File: src/rtl/sd_cmd_arbiter.sv
// Fixed-priority arbiter (CMD12 > CMD23 > driver) sequencing one SD command at a time through issue, response wait and Ncc gap.
// Grant is combinational in IDLE; result/watchdog pulses are registered one cycle after the completing event.
module sd_cmd_arbiter #(
    parameter int GapCycles      = 8,
    parameter int WatchdogCycles = 1024
) (
    input  logic        clk_i,
    input  logic        rst_i,
    input  logic        clk_en_p_i,
    input  logic [2:0]  req_valid_i,
    input  logic [17:0] req_cmd_i,
    input  logic [95:0] req_arg_i,
    input  logic [5:0]  req_rsp_type_i,
    output logic [2:0]  req_ready_o,
    output logic        cmd_valid_o,
    input  logic        cmd_ready_i,
    output logic [5:0]  cmd_o,
    output logic [31:0] cmd_arg_o,
    output logic [1:0]  rsp_type_o,
    input  logic        cmd_done_i,
    input  logic        cmd_result_valid_i,
    input  logic        cmd_error_i,
    input  logic        timeout_i,
    output logic [2:0]  result_valid_o,
    output logic        result_error_o,
    output logic        wd_timeout_o,
    output logic        err_locked_o,
    input  logic        clear_err_i,
    output logic        busy_o,
    output logic [1:0]  owner_o
);

    localparam logic [1:0] S_IDLE  = 2'd0;
    localparam logic [1:0] S_ISSUE = 2'd1;
    localparam logic [1:0] S_WAIT  = 2'd2;
    localparam logic [1:0] S_GAP   = 2'd3;

    localparam int GW = (GapCycles > 0) ? $clog2(GapCycles + 1) : 1;
    localparam int WW = (WatchdogCycles > 0) ? $clog2(WatchdogCycles + 1) : 1;
    localparam logic [WW:0] WD_LIMIT = (WW+1)'(WatchdogCycles);

    logic [1:0]    state;
    logic [GW-1:0] gap_cnt;
    logic [WW-1:0] wd_cnt;

    logic [2:0]  grant_oh;
    logic [1:0]  grant_idx;
    logic        grant;
    logic [5:0]  sel_cmd;
    logic [31:0] sel_arg;
    logic [1:0]  sel_rsp;
    logic [2:0]  owner_oh;

    logic        active;
    logic [WW:0] wd_inc;
    logic        wd_expire;
    logic        rsp_done;
    logic        complete;
    logic        cpl_err;
    logic        err_event;

    always_comb begin
        grant_oh  = 3'b000;
        grant_idx = 2'd3;
        if (state == S_IDLE && !err_locked_o) begin
            if (req_valid_i[0]) begin
                grant_oh  = 3'b001;
                grant_idx = 2'd0;
            end else if (req_valid_i[1]) begin
                grant_oh  = 3'b010;
                grant_idx = 2'd1;
            end else if (req_valid_i[2]) begin
                grant_oh  = 3'b100;
                grant_idx = 2'd2;
            end
        end
    end

    assign grant       = |grant_oh;
    assign req_ready_o = grant_oh;

    always_comb begin
        sel_cmd = req_cmd_i[5:0];
        sel_arg = req_arg_i[31:0];
        sel_rsp = req_rsp_type_i[1:0];
        case (grant_idx)
            2'd1: begin
                sel_cmd = req_cmd_i[11:6];
                sel_arg = req_arg_i[63:32];
                sel_rsp = req_rsp_type_i[3:2];
            end
            2'd2: begin
                sel_cmd = req_cmd_i[17:12];
                sel_arg = req_arg_i[95:64];
                sel_rsp = req_rsp_type_i[5:4];
            end
            default: ;
        endcase
    end

    always_comb begin
        owner_oh = 3'b000;
        case (owner_o)
            2'd0:    owner_oh = 3'b001;
            2'd1:    owner_oh = 3'b010;
            2'd2:    owner_oh = 3'b100;
            default: owner_oh = 3'b000;
        endcase
    end

    // Watchdog fires on the pulse that brings the count to the limit.
    assign active    = (state == S_ISSUE) || (state == S_WAIT);
    assign wd_inc    = {1'b0, wd_cnt} + (WW+1)'(1);
    assign wd_expire = active && (({1'b0, wd_cnt} >= WD_LIMIT) ||
                                  (clk_en_p_i && (wd_inc >= WD_LIMIT)));

    assign rsp_done  = (rsp_type_o == 2'd0) ? cmd_done_i : cmd_result_valid_i;
    assign complete  = (state == S_WAIT) && (timeout_i || rsp_done);
    assign cpl_err   = timeout_i | (cmd_result_valid_i & cmd_error_i);
    assign err_event = (complete && cpl_err) || (wd_expire && !complete);

    assign cmd_valid_o = (state == S_ISSUE);
    assign busy_o      = (state != S_IDLE);

    always_ff @(posedge clk_i or posedge rst_i) begin
        if (rst_i) begin
            state          <= S_IDLE;
            gap_cnt        <= '0;
            wd_cnt         <= '0;
            owner_o        <= 2'd3;
            cmd_o          <= '0;
            cmd_arg_o      <= '0;
            rsp_type_o     <= '0;
            result_valid_o <= '0;
            result_error_o <= 1'b0;
            wd_timeout_o   <= 1'b0;
            err_locked_o   <= 1'b0;
        end else begin
            result_valid_o <= '0;
            result_error_o <= 1'b0;
            wd_timeout_o   <= 1'b0;

            // A fresh error outranks a simultaneous clear.
            if (err_event)
                err_locked_o <= 1'b1;
            else if (clear_err_i)
                err_locked_o <= 1'b0;

            if (active && clk_en_p_i && ({1'b0, wd_cnt} < WD_LIMIT))
                wd_cnt <= wd_inc[WW-1:0];

            case (state)
                S_IDLE: begin
                    if (grant) begin
                        state      <= S_ISSUE;
                        owner_o    <= grant_idx;
                        cmd_o      <= sel_cmd;
                        cmd_arg_o  <= sel_arg;
                        rsp_type_o <= sel_rsp;
                        wd_cnt     <= '0;
                    end
                end
                S_ISSUE: begin
                    if (wd_expire) begin
                        state          <= S_GAP;
                        gap_cnt        <= GW'(GapCycles);
                        result_valid_o <= owner_oh;
                        result_error_o <= 1'b1;
                        wd_timeout_o   <= 1'b1;
                    end else if (cmd_ready_i) begin
                        state <= S_WAIT;
                    end
                end
                S_WAIT: begin
                    if (complete || wd_expire) begin
                        state          <= S_GAP;
                        gap_cnt        <= GW'(GapCycles);
                        result_valid_o <= owner_oh;
                        result_error_o <= complete ? cpl_err : 1'b1;
                        wd_timeout_o   <= !complete;
                    end
                end
                default: begin
                    if (gap_cnt == '0) begin
                        state   <= S_IDLE;
                        owner_o <= 2'd3;
                    end else if (clk_en_p_i) begin
                        gap_cnt <= gap_cnt - GW'(1);
                        if (gap_cnt == GW'(1)) begin
                            state   <= S_IDLE;
                            owner_o <= 2'd3;
                        end
                    end
                end
            endcase
        end
    end

endmodule

File: config.mk
export PLATFORM = ihp-sg13g2
export DESIGN_NAME = sd_cmd_arbiter
export DESIGN_NICKNAME = d
export VERILOG_FILES = /design/src/rtl/sd_cmd_arbiter.sv
export SDC_FILE = /design/constraint.sdc
export NUM_CORES = 1
export LEC_CHECK = 0
export CAP_MARGIN = 20
export CORE_ASPECT_RATIO = 0.8
export CORE_UTILIZATION = 35
export CTS_BUF_LIST = sg13g2_buf_4 sg13g2_buf_8
export DETAILED_ROUTE_END_ITERATION = 8
export DONT_BUFFER_PORTS = 1
export PLACE_DENSITY = 0.57
export SLEW_MARGIN = 15
export SYNTH_ARGS = -nofsm -noshare
export SYNTH_HDL_FRONTEND = slang
export SYNTH_SLANG_ARGS = --single-unit
File: constraint.sdc
create_clock -name clk_i -period 2.5 [get_ports clk_i]
set_input_delay 0.5 -clock clk_i [delete_from_list [all_inputs] [get_ports clk_i]]
set_output_delay 0.5 -clock clk_i [all_outputs]
set_load 0.1 [all_outputs]
Word level (Yosys, flattened, before mapping)
Index checks and enable logic that the tools add are counted.
{"block": "op_classes", "n_addsub": 2, "mul": 0, "div": 0, "n_lt_le_gt_ge": 3, "eq_ne": 12, "shift": 0, "mux": 45, "bitwise_logic": 4, "n_reduce_logical": 32}
{"operator": "$pmux 32 s2", "n": 1}
{"operator": "$mux 11", "n": 3}
{"operator": "$mux 2", "n": 14}
{"operator": "$mux 3", "n": 6}
{"operator": "$mux 4", "n": 4}
{"operator": "$add 11x1->12 const B", "n": 1}
{"operator": "$ge 12x11->1 const B", "n": 1}
{"operator": "$pmux 4 s3", "n": 1}
{"operator": "$pmux 6 s2", "n": 1}
{"operator": "$ge 11x11->1 const B", "n": 1}
{"operator": "$lt 11x11->1 const B", "n": 1}
{"operator": "$reduce_and 5->1", "n": 2}
{"operator": "$reduce_bool 5->1", "n": 2}
{"operator": "$pmux 3 s3", "n": 1}
{"operator": "$reduce_bool 3->1", "n": 3}
{"operator": "$logic_and 1x1->1", "n": 8}
{"operator": "$mux 1", "n": 8}
{"operator": "$pmux 2 s2", "n": 2}
{"operator": "$eq 2x1->1 const B", "n": 3}
{"operator": "$eq 2x2->1 const B", "n": 3}
{"operator": "$logic_not 2->1", "n": 3}
{"operator": "$pmux 2 s3", "n": 1}
{"operator": "$pmux 3 s2", "n": 1}
{"operator": "$logic_or 1x1->1", "n": 5}
{"operator": "17 further kinds", "n": 22}
{"block": "totals", "regBits": 65, "latch_bits": 0, "ram_bits": 0, "romBits": 0, "inputBits": 132, "out_inout_bits": 53, "wordCells": 109, "memories": 0}

Longest topological paths before layout
Gate-level depths: netlist (run 1).
{"block": "depth", "word_depth": 8, "depth_mapped": 9, "mapped_depth_nobuf": 5}

Worst setup path before layout (run 1)
OpenSTA, ideal clock, no wires.
{"block": "synth_timing", "path_kind": "input to output", "from": "in req_valid_i[1]", "to": "out req_ready_o[2]", "arrival_ps": 1260, "t_required_ps": 2000, "path_slack_ps": 740, "path_stages": 3, "n_path_buf": 1, "cell_sequence": "or2_1 > nor4_2 > buf_1"}
{"block": "synth_between", "elab_chain_len": 3}
{"element": "from (decl)", "line_no": "10", "text": "input logic [2:0] req_valid_i,"}
{"element": "$mux 3", "line_no": "69", "text": "end else if (req_valid_i[1]) begin"}
{"element": "$mux 3", "line_no": "66", "text": "if (req_valid_i[0]) begin"}
{"element": "$mux 3", "line_no": "65", "text": "if (state == S_IDLE && !err_locked_o) begin"}
{"element": "to (decl)", "line_no": "14", "text": "output logic [2:0] req_ready_o,"}
Every way passes these cells.

Worst setup path in the final report (run 1)
{"block": "layout_timing", "from": "reg err_locked_o", "to": "out req_ready_o[1]"}
{"block": "layout_between", "elab_chain_len": 3}
{"element": "from (decl)", "line_no": "27", "text": "output logic err_locked_o,"}
{"element": "from (signal assigned)", "line_no": "137", "text": "err_locked_o <= 1'b0;"}
{"element": "from (signal assigned)", "line_no": "145", "text": "err_locked_o <= 1'b1;"}
{"element": "from (signal assigned)", "line_no": "147", "text": "err_locked_o <= 1'b0;"}
{"element": "$logic_not 1->1", "line_no": "65"}
{"element": "$logic_and 1x1->1", "line_no": "65"}
{"element": "$mux 3", "line_no": "65"}
Every way passes these cells.

==> run metrics, run 1 <==
status complete, but fails checks; failing checks max-fanout violations; GRT overflow 0; clock slew seen by the registers of the worst setup and hold paths around 30 ps; Placed Instances between 400 and 500; Final GP Congestion around 0.61; Avg Inst Size Synth 17.0 sq um; worst reg2reg endpoint cmd_arg_o[10]$_DFFE_PP0P_; clock sinks 65; Crit Path Category reg -> out; synthesis-to-layout area growth 8.43%; Total GRT Usage approximately 6.8%; Die Y 157 microns; arrival time at the worst endpoint 1390 ps; post-layout net count 552; Starting Density between 30% and 40%; n_diodes 0; number of global-route vias before repair 3089; Die W 187 microns; worst hold start owner_o[0]$_DFFE_PP1P_; Placement Rows 31; Syn Nets 511; via count 2882; critical-path cell list nor3_1, and2_1, buf_1; Hold Path End result_valid_o[1]$_DFF_PP0_; WHS roughly 260 ps; crit path max fanout 6; Syn. warnings 1; DIE AREA 0.0292 sq mm; CTS Buf Count 17; min Tclk post-route 1890 ps; WHS Path Cells 1; Final Hold Viols 0; slowest CP cell buf_1; Fmax 530 MHz; sum of routed wire length over all layers 14700 microns; Via density approximately 6.7; max-cap violations 0; hold crit path type reg -> reg; switching share of power a little over two fifths; maximum buffer depth of the clock tree 2; area of the multi-input gates ~0.0027 sq mm; Hold-fix buffers, CTS 0; fin. max-slew vios 0; post-CTS resize count 0; register area share after synthesis about half; P_leak 697 nW; Flop pwr share 66.7%; most frequent cells in the layout dfrbpq_1, inv_1, o21ai_1, buf_1; Slew headroom 79.4%; number of synthesized register bits 65; Root Buffer buf_8; worst skew pair latency 220 ps; DRC errors left 0; Iter 0 DRT Violations around 140; drt wl/cell 33.9 microns; clk_skew around 4.7 ps; setup violators final 0; commonest non-fill, non-tap cell in the layout dfrbpq_1; first drt pass iteration count 4; Cell Area, Synth 0.00646 sq mm; initial antenna violation count 0; Synth Flop Type dfrbpq_1; H-Tree Depth 4; reg-to-reg startpoint state[0]$_DFFE_PP0P_; critical path startpoint category flip-flop; share of layout cells above drive strength 1 4.85%; first-pass GRT wire length 22200 microns; cells on worst reg2reg path 8; Critical Path End Type primary output; post-CTS setup buffers 0; Worst-Margin Slew around 520 ps; P_int around 0.0029 W; TritonCTS clock tree built; Clk network pwr share 16.6%; Mapped Cells 379; Worst path max stage delay 450 ps; Post-DP HPWL 12200 microns; Switch Pwr 0.00209 W; count of cell types in the netlist 28; max-fanout violation count 1; Sum Neg Setup Slack 0 ps; Tcrit/Tclk final 75.4%; Worst Path Required 2000 ps; core box area 0.0177 sq mm; input/output buffers 0; pwr/cell area about 700 mW/mm^2; n_taps 0; peak supply drop 6850 uV; largest net degree at the start of global routing 17; reg-to-reg slack, setup around 750 ps; Logic pwr share approximately 17%; Sequential cell area 0.00318 sq mm; RSZ-0062 raised after global routing no; Routed Antenna Nets 0; fillcell total 1118; io pins roughly 190; fin cells 433
==> power by group through the flow <==
stage	Combinational [W]	Clock (W)	Sequential (W)
CTS	0.000836	0.000849	0.00333
detailed placement	0.000836	0	0.00334
global placement	0.000823	0	0.00334
floorplan	0.000623	0	0.00332
finish	0.000830	0.000824	0.00332
global route	0.000917	0.000897	0.00336
==> layer usage <==
metal | vias up | wire length (microns) | track usage [%]
Metal4 | 3 | 156 | 0
Metal3 | 45 | 7430 | 12.2
Metal2 | 1356 | 7060 | 15.2
Metal5 | - | 30 | 0
Metal1 | 1478 | - | -
==> synthesized netlist by cell type, drive strengths merged (3+ instances only) <==
cell | instances | area [sq um]
a21o | 3 | 38.1
a21oi | 7 | 63.5
a22oi | 42 | 456
and2 | 5 | 45.4
and4 | 4 | 58.1
buf | 24 | 281
dfrbpq | 65 | 3180
inv | 48 | 261
mux2 | 42 | 762
nand2 | 13 | 94.3
nand2b | 5 | 45.4
nand3 | 8 | 72.6
nand4 | 6 | 65.3
nor2 | 21 | 152
nor2b | 6 | 54.4
nor3 | 8 | 72.6
nor4 | 5 | 76.2
o21ai | 51 | 463
or2 | 3 | 27.2
xnor2 | 3 | 43.5
xor2 | 5 | 72.6
==> per-stage QoR <==
step | power, W | worst slack [ps] | area [sq um] | util (%)
3_3_place_gp | 0.00416 | 634 | 6520 | 36.8
5_1_grt | 0.00518 | 529 | 7000 | 39.5
2_1_floorplan | 0.00394 | 655 | 6460 | -
3_5_place_dp | 0.00417 | 581 | 6520 | 36.8
4_1_cts | 0.00501 | 605 | 7000 | 39.5
6_report | 0.00497 | 614 | 7000 | 39.5
==> worst max-delay path: cells and delay by family (launching register included) <==
family | cells | cell delay, ps
simple gates | 2 | 520
buf+inv | 1 | 450
flops | 1 | 190
==> state kept, by name, summed over array words and instances (netlist names) <==
signal	count
cmd_arg_o	32
cmd_o	6
err_locked_o	1
gap_cnt	4
owner_o	2
result_error_o	1
result_valid_o	3
rsp_type_o	2
state	2
wd_cnt	11
wd_timeout_o	1
==> logic make-up (layout without fill, tap and decap cells) <==
group | after synthesis | after routing | share of synthesized area, %
AO/OA/AOI/OAI | 105 | 105 | 16.2
AND/OR/NAND/NOR | 87 | 87 | 12.4
buffers and inverters | 72 | 126 | 8.40
flip-flops | 65 | 65 | 49.3
multiplexers | 42 | 42 | 11.8
XOR/XNOR | 8 | 8 | 1.80
==> area by class of cell <==
cell class                      instances  share of cell area (%)
Clock buffer                           17                    5.73
Clock inverter                         15                    1.17
Inverter                               48                    3.73
Multi-Input combinational cell        242                    39.0
Sequential cell                        65                    45.5
Timing Repair Buffer                   46                    4.90
==> worst max path at each step <==
| stage | from | to | slack (ps) | cells past startpoint |
|---|---|---|---|---|
| after global placement | req_valid_i[1] | cmd_arg_o[10]$_DFFE_PP0P_ | 630 | 7 |
| after floorplan | rst_i | cmd_arg_o[0]$_DFFE_PP0P_ | 650 | 1 |
| final | err_locked_o$_DFFE_PP0P_ | req_ready_o[1] | 610 | 3 |
| after detailed placement | req_valid_i[1] | cmd_arg_o[17]$_DFFE_PP0P_ | 580 | 7 |
| after global routing | err_locked_o$_DFFE_PP0P_ | req_ready_o[1] | 530 | 3 |
| after CTS | err_locked_o$_DFFE_PP0P_ | req_ready_o[1] | 610 | 3 |
Power figures use the tool's default switching activity.
==> run 2, diff against run 1 <==
--- a/config.mk
+++ b/config.mk
@@ -11,7 +11,7 @@
 export CTS_BUF_LIST = sg13g2_buf_4 sg13g2_buf_8
 export DETAILED_ROUTE_END_ITERATION = 8
 export DONT_BUFFER_PORTS = 1
-export PLACE_DENSITY = 0.57
+export PLACE_DENSITY = 0.59
 export SLEW_MARGIN = 15
 export SYNTH_ARGS = -nofsm -noshare
 export SYNTH_HDL_FRONTEND = slang
==> constraint.sdc (replaced) <==
create_clock -name clk_i -period 1.71 [get_ports clk_i]
set_input_delay 0.342 -clock clk_i [delete_from_list [all_inputs] [get_ports clk_i]]
set_output_delay 0.342 -clock clk_i [all_outputs]
set_load 0.1 [all_outputs]
==> run metrics, run 2 (same netlist as run 1, synthesis figures left out) <==
Routed Antenna Nets 0 (unchanged); Logic pwr share 16.7% (about the same); Flop pwr share 66.6% (about the same); Post-DP HPWL 12400 microns (+1.1%); number of global-route vias before repair 3107 (+0.58%); Die Y 157 microns (unchanged); DIE AREA 0.0292 sq mm (unchanged); total power 0.00730 W (+47%); via count 2936 (+1.9%); Slew headroom 80.8% (+1.4 points); clk_skew 5.86 ps (+1.20 ps); WHS 249 ps (-12.7 ps); Iter 0 DRT Violations 146 (+6.6%); setup violators final 0 (unchanged); Biggest register cmd_arg_o; arrival time at the worst endpoint 1130 ps (-260 ps); Critical Path End Type primary output; status complete, but fails checks; min Tclk post-route 1470 ps; n_diodes 0 (unchanged); synthesis-to-layout area growth 10.8%; max reg flops 32 (unchanged); first drt pass iteration count 4 (unchanged); core box area 0.0177 sq mm (unchanged); clock sinks 65 (unchanged); hold crit path type in -> reg; sum of routed wire length over all layers 15000 microns (+2.0%); most frequent cells in the layout dfrbpq_1, inv_1, o21ai_1, a22oi_1, mux2_1; Via density 6.61 (-0.65%); commonest non-fill, non-tap cell in the layout dfrbpq_1; Metal3 Use GR 11.9% (-0.25 points); Tcrit/Tclk final roughly 86%; Post-Place Worst Slack 212 ps (-369 ps); post-layout net count 563 (+2.0%); H-Tree Depth 4 (unchanged); maximum buffer depth of the clock tree 2 (unchanged); first-pass GRT wire length 22200 microns (+0.13%); share of layout cells above drive strength 1 8.56% (+3.7 points); Post-DP Area 0.00667 sq mm (+2.3%); Hold-fix buffers, CTS 0 (unchanged); switching share of power 42.1% (+0.059 points); input/output buffers 0 (unchanged); GRT overflow 0 (unchanged); crit path max fanout 6 (unchanged); RSZ-0062 raised after global routing no; setup ws final 240 ps (-373 ps); fillcell total 1107 (-0.98%); P_int 0.00422 W (+47%); TritonCTS clock tree built; GRT busiest layer Metal2; post-CTS setup buffers 0 (unchanged); Metal2 Resource Use GR 15.6% (+0.49 points); Total GRT Usage 6.81% (+0.037 points); largest registers cmd_arg_o x32, wd_cnt x11, cmd_o x6; Final Hold Viols 0 (unchanged); pwr/cell area 1020 mW/mm^2 (+44%); area of the multi-input gates 0.00273 sq mm (unchanged); io pins 185 (unchanged); Crit Path Category reg -> out; drt wl/cell 33.7 microns (-0.52%); Design Area, Final 0.00715 sq mm (+2.2%); largest net degree at the start of global routing 17 (unchanged); Clk network pwr share 16.7% (about the same); critical path startpoint category flip-flop; n_taps 0 (unchanged); fin. max-slew vios 0 (unchanged); post-CTS resize count 0 (unchanged); DRC errors left 0 (unchanged); Final GP Congestion 0.622 (+2.5%); Die W 187 microns (unchanged); Root Buffer buf_8; CTS Buf Count 17 (unchanged); clock slew seen by the registers of the worst setup and hold paths 30 ps (about the same); Starting Density 36.5% (unchanged); P_leak 693 nW (-0.48%); Worst-Margin Slew 481 ps (-34.7 ps); worst skew pair latency 230 ps (about the same); Worst Path Required 1370 ps (-630 ps); initial antenna violation count 0 (unchanged); max-cap violations 0 (unchanged); Sequential cell area 0.00318 sq mm (unchanged); Sum Neg Setup Slack 0 ps (unchanged); GR Layer Usage Metal4 0% (unchanged); failing checks max-fanout violations; max-fanout violation count 1 (unchanged); Fmax 680 MHz; Placement Rows 31 (unchanged); peak supply drop 14900 uV (+120%); Switch Pwr 0.00308 W (+47%)
run 2: cell types whose count changed in the layout (fill, tap and decap cells not counted):
cell,previous run,this run
buf_4,1,3
buf_1,44,38
buf_2,1,14
buf_8,17,19
run 2: metrics by stage:
step,std cells,util [%]
2_1_floorplan,379,-
3_3_place_gp,412,37.7
3_5_place_dp,412,37.7
4_1_cts,444,40.4
5_1_grt,444,40.4
6_report,444,40.4
run 2: path summary, 6_finish.rpt:
| kind | start | to | slack [ps] | depth (start not counted) |
|---|---|---|---|---|
| hold / removal | clear_err_i | err_locked_o$_DFFE_PP0P_ | 250 | 2 |
| max in group asynchronous | rst_i | wd_cnt[0]$_DFF_PP0_ | 890 | 3 |
| min in group asynchronous | rst_i | cmd_arg_o[29]$_DFFE_PP0P_ | 440 | 1 |
| hold reg to reg | owner_o[0]$_DFFE_PP1P_ | result_valid_o[1]$_DFF_PP0_ | 280 | 1 |
| setup / recovery | state[1]$_DFFE_PP0P_ | req_ready_o[1] | 240 | 4 |
| setup reg to reg | wd_cnt[2]$_DFF_PP0_ | result_valid_o[1]$_DFF_PP0_ | 310 | 5 |
run 2: layer usage:
layer   up-vias  wire length, microns  part of all wire [%]
Metal3       44                  7430                    50
Metal5        -                     0                     0
Metal1     1505                     -                     -
Metal4        0                   217                   1.4
Metal2     1387                  7330                    49
run 2: layout make-up:
| type | count | share of cell area, % |
|---|---|---|
| flip-flops and latches | 65 | 44.5 |
| multi-input cells | 242 | 38.2 |
| repair buffers | 57 | 6.90 |
| clock buffers | 17 | 5.60 |
| inverters | 48 | 3.65 |
| clock inverters | 15 | 1.14 |
run 2: power groups by stage:
stage                     clock (W)  combinational, W  sequential, W
after floorplan                   0          0.000910        0.00485
after global placement            0           0.00120        0.00490
after detailed placement          0           0.00121        0.00490
after CTS                   0.00124           0.00123        0.00488
after global routing        0.00132           0.00134        0.00493
final                       0.00122           0.00122        0.00486
run 2: critical path, cell delays in order (launching register included):
cell and delay [ps]:
dfrbpq_1 200, nor3_1 140, and2_1 160, buf_1 160
buf_2 250
==> run 3, diff against run 2 <==
--- a/config.mk
+++ b/config.mk
@@ -12,6 +12,7 @@
 export DETAILED_ROUTE_END_ITERATION = 8
 export DONT_BUFFER_PORTS = 1
 export PLACE_DENSITY = 0.59
+export REMOVE_ABC_BUFFERS = 1
 export SLEW_MARGIN = 15
 export SYNTH_ARGS = -nofsm -noshare
 export SYNTH_HDL_FRONTEND = slang
==> run metrics, run 3 (same netlist as run 1, synthesis figures left out) <==
TritonCTS clock tree built; GRT overflow 0 (unchanged); Fmax 667 MHz (-2.0%); critical path startpoint category flip-flop; CTS Buf Count 17 (unchanged); post-layout net count 563 (unchanged); failing checks max-fanout violations; worst skew pair latency 220 ps (about the same); Post-DP HPWL 12200 microns (-1.0%); clock sinks 65 (unchanged); Die Y 157 microns (unchanged); fin cells 444 (unchanged); arrival time at the worst endpoint 1160 ps (+30 ps); max-cap violations 0 (unchanged); total power 0.00730 W (about the same); Critical Path End Type primary output; Final Hold Viols 0 (unchanged); Root Buffer buf_8; Total GRT Usage 6.65% (-0.16 points); Routed Antenna Nets 0 (unchanged); Post-Place Worst Slack 223 ps (+10.6 ps); post-CTS setup buffers 0 (unchanged); setup ws final 211 ps (-29.3 ps); n_diodes 0 (unchanged); status complete, but fails checks; Sum Neg Setup Slack 0 ps (unchanged); pwr/cell area 1010 mW/mm^2 (-0.81%); synthesis-to-layout area growth 11.7%; Iter 0 DRT Violations 135 (-7.5%); drt wl/cell 33.5 microns (-0.63%); DRC errors left 0 (unchanged); P_leak 691 nW (-0.28%); maximum buffer depth of the clock tree 2 (unchanged); core box area 0.0177 sq mm (unchanged); H-Tree Depth 4 (unchanged); Core Util, Final 40.7% (+0.35 points); Crit Path Category reg -> out; Worst Path Required 1370 ps (about the same); fin. max-slew vios 0 (unchanged); clk_skew 5.77 ps (-0.0899 ps); Slew headroom 81.4% (+0.56 points); share of layout cells above drive strength 1 9.68% (+1.1 points); Placement Rows 31 (unchanged); max-fanout violation count 1 (unchanged); largest registers cmd_arg_o x32, wd_cnt x11, cmd_o x6; Biggest register cmd_arg_o; clock slew seen by the registers of the worst setup and hold paths 30 ps (about the same); via count 2932 (-0.14%); RSZ-0062 raised after global routing no; setup violators final 0 (unchanged); peak supply drop 8600 uV (-42%); Die W 187 microns (unchanged); first-pass GRT wire length 22000 microns (-1.1%); max reg flops 32 (unchanged); DIE AREA 0.0292 sq mm (unchanged); crit path max fanout 8 (+2); sum of routed wire length over all layers 14900 microns (-0.63%); Placed Instances 412 (unchanged); Final GP Congestion 0.605 (-2.7%); initial antenna violation count 0 (unchanged); Worst-Margin Slew 467 ps (-14.2 ps); hold crit path type in -> reg; n_taps 0 (unchanged); Via density 6.60 (-0.14%); Starting Density 36.5% (unchanged); Tcrit/Tclk final 87.7% (+1.7 points); commonest non-fill, non-tap cell in the layout dfrbpq_1; number of global-route vias before repair 3092 (-0.48%); largest net degree at the start of global routing 17 (unchanged); first drt pass iteration count 4 (unchanged); most frequent cells in the layout dfrbpq_1, inv_1, o21ai_1, a22oi_1, mux2_1; input/output buffers 0 (unchanged); min Tclk post-route 1500 ps (+29.3 ps); io pins 185 (unchanged)
[run 3: cell types whose count changed in the layout (fill, tap and decap cells not counted)]
cell	change
buf_1	-4
buf_2	+2
buf_4	-2
buf_8	+4
nor3_1	-1
nor3_2	+1
[run 3: timing repair]
item | 4_1_cts | 5_1_grt
hold buffers | 0 | 0
resized for setup | 0 | 1
setup endpoints to repair | 0 | 1
[run 3: per-layer routing]
metal	vias up	routed length, microns	GRT usage (%)
Metal1	1503	-	-
Metal2	1373	7530	15.7
Metal3	56	7100	11.3
Metal4	0	237	0
Metal5	-	0	0
[run 3: cell type report]
| cell class | instances | area [sq um] |
|---|---|---|
| Inverter | 48 | 261 |
| Clock buffer | 17 | 401 |
| Timing Repair Buffer | 57 | 548 |
| Fill cell | 1098 | 10500 |
| Clock inverter | 15 | 81.6 |
| Sequential cell | 65 | 3180 |
| Multi-Input combinational cell | 242 | 2740 |
[run 3: per-stage QoR]
step	area, sq um	hold WS, ps
final	7220	269
after global routing	7220	246
after CTS	7210	254
after detailed placement	6730	280
after global placement	6730	266
after floorplan	6180	249
[run 3: worst paths after layout]
check,from,endpoint,slack (ps),cells after the start
min in group asynchronous,rst_i,wd_cnt[7]$_DFF_PP0_,400,1
setup reg to reg,state[1]$_DFFE_PP0P_,result_valid_o[2]$_DFF_PP0_,250,7
hold reg to reg,owner_o[0]$_DFFE_PP1P_,result_valid_o[1]$_DFF_PP0_,290,1
hold / removal,clear_err_i,err_locked_o$_DFFE_PP0P_,270,2
max in group asynchronous,rst_i,cmd_arg_o[21]$_DFFE_PP0P_,900,3
setup / recovery,state[1]$_DFFE_PP0P_,req_ready_o[1],210,4
[run 3: worst max-delay path, cell delays in order (launching register included)]
cell      delay [ps]
dfrbpq_1         220
nor3_2           180
and2_1           210
buf_2            180
buf_8            140
[run 3: power breakdown]
part | internal [W] | switching (W)
Clock | 0.000748 | 0.000463
Combinational | 0.000529 | 0.000693
Sequential | 0.00295 | 0.00192
